$ cat config.mk
export PLATFORM = ihp-sg13g2
export DESIGN_NAME = boot_loader_flat
export DESIGN_NICKNAME = d
export VERILOG_FILES = /design/src/rtl/boot_pkg.sv /design/src/rtl/boot_loader_if.sv /design/src/rtl/boot_timeout.sv /design/src/rtl/boot_loader.sv /design/src/flat_wrapper.sv
export SDC_FILE = /design/constraint.sdc
export NUM_CORES = 1
export LEC_CHECK = 0
export BUFFER_PORTS_ARGS = -buffer_cell sg13g2_buf_4
export CORE_ASPECT_RATIO = 0.7
export CORE_MARGIN = 25
export CORE_UTILIZATION = 53
export CTS_BUF_LIST = sg13g2_buf_8 sg13g2_buf_16
export DETAILED_ROUTE_END_ITERATION = 10
export HOLD_SLACK_MARGIN = 0.1
export PLACE_DENSITY = 0.78
export SLEW_MARGIN = 20
export SYNTH_ARGS = -nofsm -noshare
export SYNTH_HDL_FRONTEND = slang
export SYNTH_HIERARCHICAL = 1
export SYNTH_SLANG_ARGS = --single-unit
$ cat constraint.sdc
create_clock -name clk -period 2.1 [get_ports clk]
set_input_delay 0.105 -clock clk [delete_from_list [all_inputs] [get_ports clk]]
set_output_delay 0.105 -clock clk [all_outputs]
set_load 0.02 [all_outputs]
$ cat src/rtl/boot_pkg.sv
// Shared types and constants for the boot loader: FSM states, default
// frame start byte and frame header length.
package boot_pkg;

    typedef enum logic [2:0] {
        IDLE,
        LEN0,
        LEN1,
        DATA,
        CSUM,
        DONE,
        ERROR
    } state_t;

    localparam logic [7:0]  MAGIC_DEFAULT = 8'hA5;
    localparam int unsigned HDR_LEN       = 3;

endpackage

$ cat src/rtl/boot_loader_if.sv
// Byte-stream input and program-memory load port of the boot loader.
// The master side feeds bytes; the slave side is the loader itself.
interface boot_loader_if #(
    parameter int unsigned ADDR_WIDTH = 10
);
    logic [7:0]            rx_data;
    logic                  rx_valid;
    logic                  mem_load;
    logic [ADDR_WIDTH-1:0] mem_addr;
    logic [31:0]           mem_wdata;
    logic                  cpu_rst;
    logic                  done;
    logic                  err;

    modport master (
        output rx_data, rx_valid,
        input  mem_load, mem_addr, mem_wdata, cpu_rst, done, err
    );

    modport slave (
        input  rx_data, rx_valid,
        output mem_load, mem_addr, mem_wdata, cpu_rst, done, err
    );
endinterface

$ cat src/rtl/boot_timeout.sv
// Inter-byte watchdog: counts enabled cycles since the last clear and
// flags expiry once the count reaches TIMEOUT_CYCLES-1.
module boot_timeout #(
    parameter int unsigned TIMEOUT_CYCLES = 1000000
) (
    input  logic clk,
    input  logic rst,
    input  logic clr_i,
    input  logic en_i,
    output logic expired_o
);
    localparam int unsigned CW = $clog2(TIMEOUT_CYCLES + 1);

    logic [CW-1:0] cnt_q, cnt_d;

    always_comb begin
        cnt_d = cnt_q;
        if (clr_i || !en_i) begin
            cnt_d = '0;
        end else if (!expired_o) begin
            cnt_d = cnt_q + CW'(1);
        end
    end

    always_ff @(posedge clk or posedge rst) begin
        if (rst) begin
            cnt_q <= '0;
        end else begin
            cnt_q <= cnt_d;
        end
    end

    assign expired_o = en_i && (cnt_q == CW'(TIMEOUT_CYCLES - 1));

endmodule

$ cat src/rtl/boot_loader.sv
// Frame-driven program loader: parses MAGIC/length/payload/checksum,
// writes little-endian words to program memory and gates the CPU reset.
module boot_loader
    import boot_pkg::*;
#(
    parameter int unsigned ADDR_WIDTH     = 10,
    parameter int unsigned TIMEOUT_CYCLES = 1000000,
    parameter logic [7:0]  MAGIC          = MAGIC_DEFAULT
) (
    input logic          clk,
    input logic          rst,
    boot_loader_if.slave bus
);
    state_t                state_q, state_d;
    logic [15:0]           len_q, len_d;
    logic [ADDR_WIDTH:0]   word_idx_q, word_idx_d;
    logic [1:0]            byte_idx_q, byte_idx_d;
    logic [31:0]           word_q, word_d;
    logic [7:0]            csum_q, csum_d;
    logic                  mem_load_q, mem_load_d;
    logic [ADDR_WIDTH-1:0] mem_addr_q, mem_addr_d;
    logic [31:0]           mem_wdata_q, mem_wdata_d;
    logic                  cpu_rst_q, cpu_rst_d;
    logic                  done_q, done_d;
    logic                  err_q, err_d;

    logic                  tmo_en, tmo_expired;
    logic [15:0]           n_words;

    boot_timeout #(
        .TIMEOUT_CYCLES(TIMEOUT_CYCLES)
    ) u_timeout (
        .clk      (clk),
        .rst      (rst),
        .clr_i    (bus.rx_valid),
        .en_i     (tmo_en),
        .expired_o(tmo_expired)
    );

    assign tmo_en  = (state_q == LEN0) || (state_q == LEN1) ||
                     (state_q == DATA) || (state_q == CSUM);
    assign n_words = {bus.rx_data, len_q[7:0]};

    always_comb begin
        state_d     = state_q;
        len_d       = len_q;
        word_idx_d  = word_idx_q;
        byte_idx_d  = byte_idx_q;
        word_d      = word_q;
        csum_d      = csum_q;
        mem_load_d  = 1'b0;
        mem_addr_d  = mem_addr_q;
        mem_wdata_d = mem_wdata_q;
        cpu_rst_d   = cpu_rst_q;
        done_d      = done_q;
        err_d       = err_q;

        unique case (state_q)
            IDLE, DONE: begin
                if (bus.rx_valid && bus.rx_data == MAGIC) begin
                    state_d   = LEN0;
                    cpu_rst_d = 1'b1;
                    done_d    = 1'b0;
                    err_d     = 1'b0;
                    csum_d    = '0;
                end
            end
            LEN0: begin
                if (bus.rx_valid) begin
                    len_d[7:0] = bus.rx_data;
                    state_d    = LEN1;
                end
            end
            LEN1: begin
                if (bus.rx_valid) begin
                    len_d = n_words;
                    if (n_words == 16'd0) begin
                        state_d = CSUM;
                    end else if (32'(n_words) > (32'd1 << ADDR_WIDTH)) begin
                        state_d = ERROR;
                    end else begin
                        state_d    = DATA;
                        word_idx_d = '0;
                        byte_idx_d = '0;
                    end
                end
            end
            DATA: begin
                if (bus.rx_valid) begin
                    // Bytes enter at the top and shift down, so byte 0 ends in bits 7:0.
                    word_d     = {bus.rx_data, word_q[31:8]};
                    csum_d     = csum_q ^ bus.rx_data;
                    byte_idx_d = byte_idx_q + 2'd1;
                    if (byte_idx_q == 2'd3) begin
                        mem_load_d  = 1'b1;
                        mem_addr_d  = word_idx_q[ADDR_WIDTH-1:0];
                        mem_wdata_d = word_d;
                        word_idx_d  = word_idx_q + 1'b1;
                        if (32'(word_idx_q) + 32'd1 == 32'(len_q)) begin
                            state_d = CSUM;
                        end
                    end
                end
            end
            CSUM: begin
                if (bus.rx_valid) begin
                    if (bus.rx_data == csum_q) begin
                        state_d   = DONE;
                        cpu_rst_d = 1'b0;
                        done_d    = 1'b1;
                    end else begin
                        state_d = ERROR;
                    end
                end
            end
            ERROR: begin
                state_d = IDLE;
            end
            default: begin
                state_d = IDLE;
            end
        endcase

        if (tmo_expired && !bus.rx_valid) begin
            state_d = ERROR;
        end
        // Every path into ERROR shares the same latched flag updates.
        if (state_d == ERROR && state_q != ERROR) begin
            err_d     = 1'b1;
            cpu_rst_d = 1'b1;
            done_d    = 1'b0;
        end
    end

    always_ff @(posedge clk or posedge rst) begin
        if (rst) begin
            state_q     <= IDLE;
            len_q       <= '0;
            word_idx_q  <= '0;
            byte_idx_q  <= '0;
            word_q      <= '0;
            csum_q      <= '0;
            mem_load_q  <= 1'b0;
            mem_addr_q  <= '0;
            mem_wdata_q <= '0;
            cpu_rst_q   <= 1'b1;
            done_q      <= 1'b0;
            err_q       <= 1'b0;
        end else begin
            state_q     <= state_d;
            len_q       <= len_d;
            word_idx_q  <= word_idx_d;
            byte_idx_q  <= byte_idx_d;
            word_q      <= word_d;
            csum_q      <= csum_d;
            mem_load_q  <= mem_load_d;
            mem_addr_q  <= mem_addr_d;
            mem_wdata_q <= mem_wdata_d;
            cpu_rst_q   <= cpu_rst_d;
            done_q      <= done_d;
            err_q       <= err_d;
        end
    end

    assign bus.mem_load  = mem_load_q;
    assign bus.mem_addr  = mem_addr_q;
    assign bus.mem_wdata = mem_wdata_q;
    assign bus.cpu_rst   = cpu_rst_q;
    assign bus.done      = done_q;
    assign bus.err       = err_q;

endmodule

$ cat src/flat_wrapper.sv
// flat-port wrapper written by rule: the top's interface ports become plain ports
module boot_loader_flat import boot_pkg::*;
#(
    parameter int unsigned ADDR_WIDTH     = 10,
    parameter int unsigned TIMEOUT_CYCLES = 1000000,
    parameter logic [7:0]  MAGIC          = MAGIC_DEFAULT
)
  (clk, rst, bus_rx_data, bus_rx_valid, bus_mem_load, bus_mem_addr, bus_mem_wdata, bus_cpu_rst, bus_done, bus_err);
  boot_loader_if #(.ADDR_WIDTH(ADDR_WIDTH)) bus_i ();
  input logic clk;
  input logic rst;
  input wire logic [$bits(bus_i.rx_data)-1:0] bus_rx_data;
  input wire logic [$bits(bus_i.rx_valid)-1:0] bus_rx_valid;
  output wire logic [$bits(bus_i.mem_load)-1:0] bus_mem_load;
  output wire logic [$bits(bus_i.mem_addr)-1:0] bus_mem_addr;
  output wire logic [$bits(bus_i.mem_wdata)-1:0] bus_mem_wdata;
  output wire logic [$bits(bus_i.cpu_rst)-1:0] bus_cpu_rst;
  output wire logic [$bits(bus_i.done)-1:0] bus_done;
  output wire logic [$bits(bus_i.err)-1:0] bus_err;
  assign bus_i.rx_data = bus_rx_data;
  assign bus_i.rx_valid = bus_rx_valid;
  assign bus_mem_load = bus_i.mem_load;
  assign bus_mem_addr = bus_i.mem_addr;
  assign bus_mem_wdata = bus_i.mem_wdata;
  assign bus_cpu_rst = bus_i.cpu_rst;
  assign bus_done = bus_i.done;
  assign bus_err = bus_i.err;
  boot_loader #(.ADDR_WIDTH(ADDR_WIDTH), .TIMEOUT_CYCLES(TIMEOUT_CYCLES), .MAGIC(MAGIC)) u_core (.clk(clk), .rst(rst), .bus(bus_i));
endmodule
$ cat ihp-sg13g2_excerpts/config.mk
# Excerpt of ihp-sg13g2/config.mk
# A value set with ?= is a default, which the design's own settings replace.
export DONT_USE_CELLS += \
sg13g2_lgcp_1 \
sg13g2_sighold \
sg13g2_slgcp_1 \
sg13g2_dfrbp_2
export CORE_MARGIN ?= 17.5
export PLACE_DENSITY ?= 0.65
export MIN_ROUTING_LAYER    ?= Metal2
export MAX_ROUTING_LAYER    ?= Metal5
$ cat ihp-sg13g2_excerpts/tech.lef
# Excerpt of ihp-sg13g2/lef/sg13g2_tech.lef
LAYER Metal1
  TYPE ROUTING ;
  DIRECTION HORIZONTAL ;
  PITCH 0.42 ;
  WIDTH 0.16 ;
END Metal1
LAYER Metal2
  TYPE ROUTING ;
  DIRECTION VERTICAL ;
  PITCH 0.48 ;
  WIDTH 0.20 ;
END Metal2
LAYER Metal3
  TYPE ROUTING ;
  DIRECTION HORIZONTAL ;
  PITCH 0.42 ;
  WIDTH 0.20 ;
END Metal3
LAYER Metal4
  TYPE ROUTING ;
  DIRECTION VERTICAL ;
  PITCH 0.48 ;
  WIDTH 0.20 ;
END Metal4
LAYER Metal5
  TYPE ROUTING ;
  DIRECTION HORIZONTAL ;
  PITCH 0.42 ;
  WIDTH 0.20 ;
END Metal5
# Excerpt of ihp-sg13g2/lef/sg13g2_stdcell.lef
SITE CoreSite
  CLASS CORE ;
  SIZE 0.48 BY 3.78 ;
END CoreSite
$ cat ihp-sg13g2_excerpts/setRC.tcl
# Excerpt of ihp-sg13g2/setRC.tcl
# kohm/um and pF/um, for estimates until the routed wires are extracted.
set_layer_rc -layer Metal2 -resistance 2.53519E-03 -capacitance 1.69121E-04
set_layer_rc -layer Metal3 -resistance 1.54329E-03 -capacitance 1.82832E-04
set_layer_rc -layer Metal4 -resistance 6.31424E-04 -capacitance 1.66454E-04
set_layer_rc -layer Metal5 -resistance 6.84051E-04 -capacitance 8.57431E-05
set_wire_rc -signal -resistance 2.07259E-03 -capacitance 1.73072E-04
set_wire_rc -clock -resistance 2.48603E-03 -capacitance 1.44812E-04
$ cat ihp-sg13g2_excerpts/cells.lib
/* Parts of the Liberty data used for synthesis and timing (excerpt, values as in the source).
   Cells: for some kinds of gate, the type with the most total area after synthesis of run 1. Some
   cells of the worst setup path after layout of run 1 are included. Delay tables are given for some
   arcs of that path, cut to the rows and columns near its slews and loads. Further tables are
   examples, with their first few index points only. Everything else is left out. */
/* ihp-sg13g2/lib/sg13g2_stdcell_typ_1p20V_25C.lib */
library (sg13g2_stdcell_typ_1p20V_25C) {
  delay_model : table_lookup;
  capacitive_load_unit (1,pf);
  leakage_power_unit : "1pW";
  time_unit : "1ns";
  voltage_unit : "1V";
  nom_temperature : 25;
  nom_voltage : 1.2;
  operating_conditions (sg13g2_stdcell_typ_1p20V_25C) {
    process : 1;
    temperature : 25;
    voltage : 1.2;
  }
  power_lut_template (POWER_7x7ds1) {
    variable_1 : input_transition_time;
    variable_2 : total_output_net_capacitance;
  }
  lu_table_template (TIMING_DELAY_7x7ds1) {
    variable_1 : input_net_transition;
    variable_2 : total_output_net_capacitance;
  }
  power_lut_template (passive_POWER_7x1ds1) {
    variable_1 : input_transition_time;
  }
  cell (sg13g2_dfrbpq_1) {
    area : 48.9888;
    cell_leakage_power : 510.516;
    pin (Q) {
      direction : "output";
      function : "IQ";
      max_capacitance : 0.3;
      timing () {
        related_pin : "CLK";
        timing_sense : non_unate;
        timing_type : rising_edge;
        cell_fall (TIMING_DELAY_7x7ds1) {
          index_1 ("0.0186, 0.0966");
          index_2 ("0.0234, 0.039, 0.0648");
          values ( \
            "0.209118, 0.243731, 0.300859", \
            "0.246853, 0.281603, 0.338701" \
          );
        }
      }
    }
    pin (CLK) {
      direction : "input";
      capacitance : 0.00276968;
      internal_power () {
        rise_power (passive_POWER_7x1ds1) {
          index_1 ("0.0186, 0.0966");
          values ( \
            "0.0110468, 0.0106605" \
          );
        }
      }
    }
    pin (D) {
      direction : "input";
      capacitance : 0.00141962;
    }
    pin (RESET_B) {
      direction : "input";
      capacitance : 0.00508666;
    }
    ff (IQ,IQN) {
      clear : "RESET_B'";
      clocked_on : "CLK";
      next_state : "D";
    }
  }
  cell (sg13g2_inv_1) {
    area : 5.4432;
    pin (Y) {
      direction : "output";
      function : "!(A)";
      max_capacitance : 0.3;
      timing () {
        related_pin : "A";
        timing_sense : negative_unate;
        timing_type : combinational;
        cell_rise (TIMING_DELAY_7x7ds1) {
          index_1 ("0.0966, 0.174, 0.3294");
          index_2 ("0.001, 0.0234, 0.039");
          values ( \
            "0.0398334, 0.127379, 0.172342", \
            "0.0494593, 0.16103, 0.211237", \
            "0.06145, 0.213087, 0.276414" \
          );
        }
      }
    }
    pin (A) {
      direction : "input";
      capacitance : 0.00286745;
    }
  }
  cell (sg13g2_mux2_1) {
    area : 18.144;
    cell_leakage_power : 246.339;
    pin (X) {
      direction : "output";
      function : "(!S*A0)+(S*A1)";
      max_capacitance : 0.3;
      internal_power () {
        related_pin : "S";
        rise_power (POWER_7x7ds1) {
          index_1 ("0.0186, 0.0966, 0.174");
          index_2 ("0.001, 0.0234, 0.039");
          values ( \
            "0.00907677, 0.00945737, 0.00948487", \
            "0.00898543, 0.00934673, 0.00940513", \
            "0.00895423, 0.00924473, 0.00930633" \
          );
        }
      }
    }
    pin (A0) {
      direction : "input";
      capacitance : 0.00278055;
    }
    pin (A1) {
      direction : "input";
      capacitance : 0.00288461;
    }
    pin (S) {
      direction : "input";
      capacitance : 0.00505031;
    }
  }
  cell (sg13g2_nand2_1) {
    area : 7.2576;
    pin (Y) {
      direction : "output";
      function : "!(A*B)";
      max_capacitance : 0.3;
      timing () {
        related_pin : "A";
        timing_sense : negative_unate;
        timing_type : combinational;
        cell_fall (TIMING_DELAY_7x7ds1) {
          index_1 ("0.0966, 0.174");
          index_2 ("0.001, 0.0234, 0.039");
          values ( \
            "0.0529312, 0.165599, 0.230177", \
            "0.0657727, 0.201198, 0.27019" \
          );
        }
      }
    }
    pin (A) {
      direction : "input";
      capacitance : 0.00288593;
    }
    pin (B) {
      direction : "input";
      capacitance : 0.00297812;
    }
  }
  cell (sg13g2_nor2_1) {
    area : 7.2576;
    pin (Y) {
      direction : "output";
      function : "!(A+B)";
      max_capacitance : 0.3;
      timing () {
        related_pin : "A";
        timing_sense : negative_unate;
        timing_type : combinational;
        cell_rise (TIMING_DELAY_7x7ds1) {
          index_1 ("0.0186, 0.0966");
          index_2 ("0.001, 0.0234");
          values ( \
            "0.0419479, 0.172917", \
            "0.0656106, 0.20404" \
          );
        }
      }
    }
    pin (A) {
      direction : "input";
      capacitance : 0.00304068;
    }
    pin (B) {
      direction : "input";
      capacitance : 0.00291906;
    }
  }
  cell (sg13g2_o21ai_1) {
    area : 9.072;
    cell_leakage_power : 126.64;
    pin (Y) {
      direction : "output";
      function : "!((A1+A2)*B1)";
      max_capacitance : 0.3;
    }
    pin (A1) {
      direction : "input";
      capacitance : 0.00337155;
    }
    pin (A2) {
      direction : "input";
      capacitance : 0.0033406;
    }
    pin (B1) {
      direction : "input";
      capacitance : 0.00320963;
    }
  }
  cell (sg13g2_xnor2_1) {
    area : 14.5152;
    pin (Y) {
      direction : "output";
      function : "!(A^B)";
      max_capacitance : 0.3;
      timing () {
        related_pin : "B";
        timing_sense : non_unate;
        timing_type : combinational;
        cell_rise (TIMING_DELAY_7x7ds1) {
          index_1 ("0.0186, 0.0966");
          index_2 ("0.001, 0.0234");
          values ( \
            "0.04714, 0.18021", \
            "0.0754391, 0.216223" \
          );
        }
      }
    }
    pin (A) {
      direction : "input";
      capacitance : 0.00562179;
    }
    pin (B) {
      direction : "input";
      capacitance : 0.00508831;
    }
  }
}
; Use of the excerpt's cells after synthesis of run 1
[synth_cell_usage]
columns = cell, count, area_um2
row1 = dfrbpq_1, 130, 6368.5
row2 = mux2_1, 87, 1578.5
row3 = o21ai_1, 43, 390.1
row4 = nand2_1, 29, 210.5
row5 = nor2_1, 25, 181.4
row6 = xnor2_1, 9, 130.6
row7 = inv_1, 16, 87.1
row8 = other types (27), 229, 2534.7
row9 = total, 568, 11481.5

; Cell delays on the worst setup path of the routed design of run 1
; With extracted wires. A load is pins plus wire; the timer also models wire resistance, so a delay can differ from the table's value at that load.
[layout_launch]
path_type = flip-flop to flip-flop
launch_clk_at_ns = 0.3622
[layout_arcs]
columns = cell, arc, edges, input_wire_delay_ns, input_transition_ns, fanout, load_pF, cell_delay_ns, out_arrival_ns
row1 = dfrbpq_1, CLK -> Q, rise -> fall, 0.0000, 0.0234, 6, 0.0269, 0.2189, 0.5811
row2 = nor2_1, A -> Y, fall -> rise, 0.0002, 0.0882, 1, 0.0065, 0.0970, 0.6784
row3 = xnor2_1, B -> Y, rise -> rise, 0.0000, 0.0753, 3, 0.0123, 0.1378, 0.8162
row4 = nand2_1, A -> Y, rise -> fall, 0.0001, 0.1370, 1, 0.0034, 0.0728, 0.8891
row5 = nor4_1, D -> Y, fall -> rise, 0.0000, 0.0518, 3, 0.0130, 0.2260, 1.1151
row6 = nand4_1, C -> Y, rise -> fall, 0.0002, 0.2676, 2, 0.0082, 0.2041, 1.3194
row7 = inv_1, A -> Y, fall -> rise, 0.0000, 0.1464, 1, 0.0025, 0.0528, 1.3723
row8 = nor2b_1, B_N -> Y, rise -> rise, 0.0000, 0.0416, 3, 0.0117, 0.1443, 1.5166
row9 = a21oi_1, B1 -> Y, rise -> fall, 0.0001, 0.1267, 2, 0.0074, 0.0731, 1.5898
row10 = a221oi_1, A1 -> Y, fall -> rise, 0.0000, 0.0669, 3, 0.0120, 0.2232, 1.8130
row11 = nand2b_1, A_N -> Y, rise -> rise, 0.0002, 0.2123, 1, 0.0028, 0.1191, 1.9323
[layout_capture]
t_arrival_ns = 1.9323
required_ns = 2.3488
path_slack_ns = 0.4165

==> results of run 1 <==
-- state kept, by name, indices dropped and copies added, names as in the netlist, 2 cells and up --
register,cells
u_core/byte_idx_q,2
u_core/len_q,16
u_core/csum_q,8
u_core/bus.mem_addr,10
u_core/u_timeout/cnt_q,20
u_core/word_idx_q,11
u_core/bus.mem_wdata,32
u_core/state_q,3
u_core/word_q,24
-- logic make-up (layout without fill, tap and decap cells) --
group | Yosys count | in the layout
AOI/OAI and AO/OA | 88 | 88
xor gates and xnor gates | 25 | 25
buffers and inverters | 59 | 182
DFF | 130 | 130
muxes | 87 | 87
and+or+nand+nor | 179 | 179
-- report_power, final --
group / internal (mW) / switching [mW]
registers: 4.42 / 0.396
logic: 0.871 / 0.731
clock network: 2.26 / 0.914
-- critical path, cell delays in order (launching register included) --
cell      delay [ps]
dfrbpq_1         220
nor2_1           100
xnor2_1          140
nand2_1           70
nor4_1           230
nand4_1          200
inv_1             50
nor2b_1          140
a21oi_1           70
a221oi_1         220
nand2b_1         120
-- through the flow --
step           area, sq um  setup WS (ps)  hold WS (ps)
5_1_grt              13800            277           130
3_5_place_dp         12200            435           281
3_3_place_gp         12200            486           276
4_1_cts              13800            427           114
6_report             13800            416           129
2_1_floorplan        11500            435           264
-- cell usage after synthesis --
cell type / count / area [sq um]
buf_2: 14 / 127
dfrbpq_1: 130 / 6370
mux2_1: 87 / 1580
xor2_1: 16 / 232
nand3_1: 14 / 127
buf_1: 13 / 94.3
a221oi_1: 4 / 58.1
nor2_2: 1 / 10.9
buf_8: 5 / 118
nor3_1: 12 / 109
nand3b_1: 11 / 140
and4_1: 3 / 43.5
and2_1: 14 / 127
nor3_2: 2 / 32.7
xnor2_1: 9 / 131
nand2b_1: 15 / 136
a22oi_1: 1 / 10.8
or3_1: 7 / 88.9
nor4_2: 2 / 43.5
and3_1: 7 / 88.9
nand4_1: 12 / 131
inv_4: 1 / 10.9
nor4_1: 7 / 76.2
nor2b_2: 1 / 12.7
buf_4: 10 / 145
nand2_1: 29 / 210
nor2b_1: 10 / 90.7
inv_1: 16 / 87.1
a21o_1: 12 / 152
or2_1: 5 / 45.4
or3_2: 2 / 29.0
nor2_1: 25 / 181
o21ai_1: 43 / 390
a21oi_1: 28 / 254
-- routing by layer --
layer | track usage, % | share of wire (%) | up-vias
Metal5 | 0 | 0 | -
Metal4 | 0.0663 | 1.6 | 0
Metal3 | 11.4 | 45 | 78
Metal2 | 17.4 | 53 | 2149
Metal1 | - | - | 2336
-- layout make-up --
cell class | count | area share (%)
multi-input combinational | 379 | 32.7
clock inverter | 2 | 0.0787
inverter | 17 | 0.721
timing repair buffer | 114 | 9.58
clock buffer | 49 | 10.9
sequential | 130 | 46.0
-- cells in the final DEF, fill, tap and decap left out, drive strengths merged, types with 7 or more instances in the layout --
cell type and instances:
mux2 87, nor4 9, nand2b 15, nor3 14, xnor2 9, xor2 16, nand3 14, inv 19
nor2b 11, and2 14, a21o 12, o21ai 43, and3 7, dfrbpq 130, buf 154, nand2 29
nand3b 11, or3 9, nand4 12, nor2 26, a21oi 28, dlygate4sd3 9
-- worst max path at each step --
stage / startpoint / endpoint / cells after the start
3_3_place_gp: u_core/state_q[0] / u_core/bus.err / 10
3_5_place_dp: u_core/state_q[0] / u_core/bus.err / 10
2_1_floorplan: u_core/state_q[0] / u_core/bus.err / 11
6_report: u_core/state_q[0] / u_core/bus.err / 10
4_1_cts: u_core/state_q[0] / u_core/bus.err / 10
5_1_grt: u_core/state_q[0] / u_core/bus.err / 10
-- repair_timing --
item                                   in CTS  in global routing
hold buffers                                9                  0
endpoints found under the hold margin      38                  0
setup buffers                               0                  0
==> flow_metrics.py, run 1 <==
metrics = {
    "synth": {
        "synth_xor_xnor_area_share_pct": 3.16,
        "synth.cell_area_sq_mm": 0.0115,
        "synth_nets": 579,
        "synth.mux.area_fraction_pct": 13.7,
        "synth_compound_area_share_pct": 7.54,
        "synth_comb_area_leader": "simple AND/OR/NAND/NOR gates",
        "synth-simple-area-share_pct": 15.0,
        "yosysSeqAreaShare_pct": 55.5,
        "avgSynthCellArea_sq_um": 20.2,
        "syn_inst": 568,
        "yosysUniqueCellTypes": 34,
        "ys_ff_latch": 130,
        "yosys_warnings": 5,
    },
    "timing": {
        "skew_ps": 5.73,
        "period_needed_ps": 1680,
        "worstMarginPinSlew_ps": 458,
        "rsz0062_at_grt": "false",
        "fin_tns_setup_ps": 0,
        "hold_viol_final": 0,
        "setup_violations": 0,
        "fmax_ghz": 0.594,
        "max-slew-margin-rel_pct": 81.7,
        "fanout_violations": 1,
        "min_period_over_period_pct": 80.2,
        "drv_slew": 0,
    },
    "die": {
        "placementRows": 32,
        "ioPinCount": 57,
        "start_util_pct": 54.2,
        "n_tap_cell": 0,
        "core_area_sq_mm": 0.0212,
        "die_area_sq_mm": 0.0391,
        "die_w_um": 226,
        "die_h_um": 173,
    },
    "global_routing": {
        "grt_pass1_vias": 4809,
        "grt_first_pass_wirelength_um": 32400,
        "gr-total-overflow": 0,
        "antenna_found_initial": 0,
        "grt_max_degree": 17,
        "grt_usage_pct": 7.06,
    },
    "clocking": {
        "cts_tree": "done",
        "numCtsBuffers": 49,
        "clk_pin_slew_ps": 20,
        "clk_path_buf_depth": 3,
        "htreeDepth": 5,
        "cts_repair_resize_count": 0,
        "cts_root_buffer": "buf_8",
        "insertion_delay_ps": 370,
        "numClockSinks": 130,
    },
    "setup_path": {
        "cp_max_fo": 6,
        "regToRegEndpoint": "u_core/bus.err",
        "worst_ep_arrival_time_ps": 1930,
        "endpoint_kind": "flop",
        "r2r-start": "u_core/state_q[0]",
        "required_ps": 2350,
        "reg2reg_depth": 10,
        "start_kind": "flop",
        "critPathKind": "reg2reg",
        "rrSetupSlack_ps": 420,
    },
    "power_and_ir_drop": {
        "power_density_mw_per_mm2": 693,
        "irDropWorstVdd_mv": 10.5,
        "p_total_mw": 9.59,
        "p_leak_nw": 586,
    },
    "drt": {
        "drtIter0Drc": 245,
        "wl_metal2_um": 10900,
        "drtAntennaViolNets": 0,
        "dr.pass1.iters": 4,
        "wire_per_inst_um": 29.7,
        "dr_wl_metal3_um": 9270,
        "metal4_length_um": 322,
        "routed_wl_um": 20500,
        "drt-vias-per-instance": 6.60,
        "vias": 4563,
        "drc_errors": 0,
    },
    "status": {
        "failed_checks": "fanout limit",
        "status": "finished with violations",
    },
    "placement": {
        "dpl.cell_count": 631,
        "globalplace.congestion": 0.500,
        "port_buffers": 56,
        "dp_hpwl_um": 14400,
    },
    "layout": {
        "nets": 702,
        "instances_no_fill": 691,
        "areaGrowthSynthToFinish_pct": 20.5,
        "drive_above_1_share_pct": 17.1,
        "num_antenna_cells": 0,
        "seqCellArea_sq_mm": 0.00637,
        "multi_input_area_sq_mm": 0.00453,
        "post-route-util_pct": 65.3,
        "nFillCells": 916,
    },
    "worst_hold_path": {
        "min_to": "u_core/state_q[2]",
        "worstHoldStart": "bus_rx_data[7]",
        "hold-path-cell-count": 4,
        "hold_class": "in2reg",
    },
    "flow_run": {
        "drv_cap": 0,
    },
}
Note: power is estimated with default switching activity, not from simulation.
==> run 2, diff against run 1 <==
- CORE_UTILIZATION: 53 -> 59
- PLACE_DENSITY: 0.78 -> 0.82
- clock period: 2.1 -> 1.7 ns (I/O delays scaled with it)
==> run 2 against run 1 <==
The run still ends with fanout limit unresolved; die area decreased by 7.6%; first-iteration DRC count fell by 4.1%; flip-flop and latch count unchanged; utilization rose by 8.6 points; sequential power rose by 24%; critical path depth decreased by 1; clock-buffer cell count unchanged; global-route usage increased by 1.1 points; via count increased by 3.6%; largest cell class unchanged.
==> flow_metrics.py, run 2 (same netlist as run 1, synthesis figures left out) <==
metrics = {
    "layout": {
        "final_common_cell": "dfrbpq_1",
        "instances_no_fill": 699,
        "post-route-util_pct": 73.9,
        "num_antenna_cells": 0,
        "final_cell_mix": "dfrbpq_1, mux2_1, buf_4, buf_1, o21ai_1",
        "drive_above_1_share_pct": 17.9,
        "nFillCells": 727,
        "nets": 710,
        "areaGrowthSynthToFinish_pct": 21.3,
        "largest_reg_flops": 32,
    },
    "setup_path": {
        "cp_slowest_stage_delay_ps": 290,
        "crit_chain": "or2_1 > nor4_1 > nand4_1 > inv_1 > nor2b_1 > a21oi_1 > a221oi_1 > buf_2 > nand2b_1",
        "required_ps": 1950,
        "start_kind": "flop",
        "critPathKind": "reg2reg",
        "worst_ep_arrival_time_ps": 1850,
        "endpoint_kind": "flop",
        "crit_slowest_cell": "nor4_1",
        "cp_max_fo": 5,
    },
    "clocking": {
        "htreeDepth": 5,
        "numClockSinks": 130,
        "numCtsBuffers": 49,
        "insertion_delay_ps": 370,
        "clk_pin_slew_ps": 30,
        "cts_tree": "done",
        "cts_root_buffer": "buf_8",
        "clk_path_buf_depth": 3,
    },
    "timing": {
        "fmax_ghz": 0.622,
        "period_needed_ps": 1610,
        "fin_ws_ps": 91.6,
        "hold_viol_final": 0,
        "min_period_over_period_pct": 94.6,
        "skew_ps": 12.8,
        "setup_violations": 0,
        "fin_tns_setup_ps": 0,
        "worstMarginPinSlew_ps": 410,
        "max-slew-margin-rel_pct": 83.7,
        "rsz0062_at_grt": "false",
        "drv_slew": 0,
        "fanout_violations": 1,
    },
    "die": {
        "die_area_sq_mm": 0.0361,
        "die_h_um": 167,
        "core_area_sq_mm": 0.0188,
        "n_tap_cell": 0,
        "placementRows": 30,
        "die_w_um": 217,
        "start_util_pct": 61.0,
        "ioPinCount": 57,
    },
    "placement": {
        "globalplace.congestion": 0.508,
        "port_buffers": 56,
        "dp_hpwl_um": 15100,
        "dpl.cell_count": 638,
        "pre_cts_slack_ps": 33.7,
    },
    "global_routing": {
        "grt_pass1_vias": 4945,
        "grt_max_degree": 17,
        "grt_first_pass_wirelength_um": 34600,
        "antenna_found_initial": 0,
        "grt_usage_pct": 8.16,
        "gr-total-overflow": 0,
    },
    "drt": {
        "vias": 4728,
        "dr_wl_metal3_um": 9710,
        "metal4_length_um": 788,
        "dr.pass1.iters": 5,
        "wire_per_inst_um": 31.3,
        "routed_wl_um": 21900,
        "drtIter0Drc": 235,
        "wl_metal2_um": 11300,
        "drtAntennaViolNets": 0,
        "drc_errors": 0,
        "top_layer": "Metal5",
        "drt-vias-per-instance": 6.76,
    },
    "status": {
        "failed_checks": "fanout limit",
        "status": "finished with violations",
    },
    "flow_run": {
        "drv_cap": 0,
    },
    "power_and_ir_drop": {
        "p_leak_nw": 434,
        "power_density_mw_per_mm2": 857,
        "irDropWorstVdd_mv": 7.86,
    },
    "worst_hold_path": {
        "hold_class": "in2async",
    },
}
run 2: cell count changes in the layout (fill, tap and decap cells not counted), sizes merged:
cell and change:
buf +8
run 2: timing repair:
| item | CTS | global route |
|---|---|---|
| endpoints found under the hold margin | 31 | 0 |
| hold buffers | 9 | 0 |
| setup buffers | 0 | 1 |
| endpoints found under the setup margin | 0 | 9 |
| resized for setup | 0 | 3 |
run 2: through the flow:
stage                     area, sq um  total power [mW]  hold slack, ps
after floorplan                 11500              7.16             257
after global placement          12200              7.82             276
after detailed placement        12200              7.95             286
after CTS                       13900              11.9             104
after global routing            13900              12.4             121
final                           13900              11.9             127
run 2: layout make-up:
cell class	instances	area, sq um	area share, %
Inverter	17	99.8	0.717
Multi-Input combinational cell	379	4540	32.6
Timing Repair Buffer	122	1400	10.0
Clock inverter	2	10.9	0.0782
Clock buffer	49	1500	10.8
Sequential cell	130	6370	45.7
run 2: worst max-delay path, delay by kind of cell, from the launching register on:
| kind | cells | cell delay [ps] |
|---|---|---|
| AO/OA/AOI/OAI | 2 | 250 |
| buffers and inverters | 2 | 190 |
| flip-flops | 1 | 210 |
| AND/OR/NAND/NOR | 5 | 850 |
run 2: final timing paths:
kind | start | endpoint | slack [ps] | cells past startpoint
hold reg to reg | u_core/bus.mem_addr[8] | u_core/bus.mem_addr[8] | 290 | 2
setup reg to reg | u_core/u_timeout/cnt_q[13] | u_core/bus.err | 90 | 9
setup / recovery | u_core/u_timeout/cnt_q[13] | u_core/bus.err | 90 | 9
max in group asynchronous | rst | u_core/bus.mem_addr[4] | 1180 | 4
hold / removal | rst | u_core/u_timeout/cnt_q[17] | 130 | 2
min in group clk | u_core/bus.mem_addr[8] | u_core/bus.mem_addr[8] | 290 | 2
run 2: report_power, final:
group / internal (mW) / switching, mW
combinational: 1.09 / 0.941
sequential: 5.46 / 0.502
clock: 2.79 / 1.15
run 2: per-layer routing:
layer,GRT usage [%],vias up
Metal4,0.241,4
Metal5,0,-
Metal3,13.0,172
Metal1,-,2352
Metal2,20.2,2200
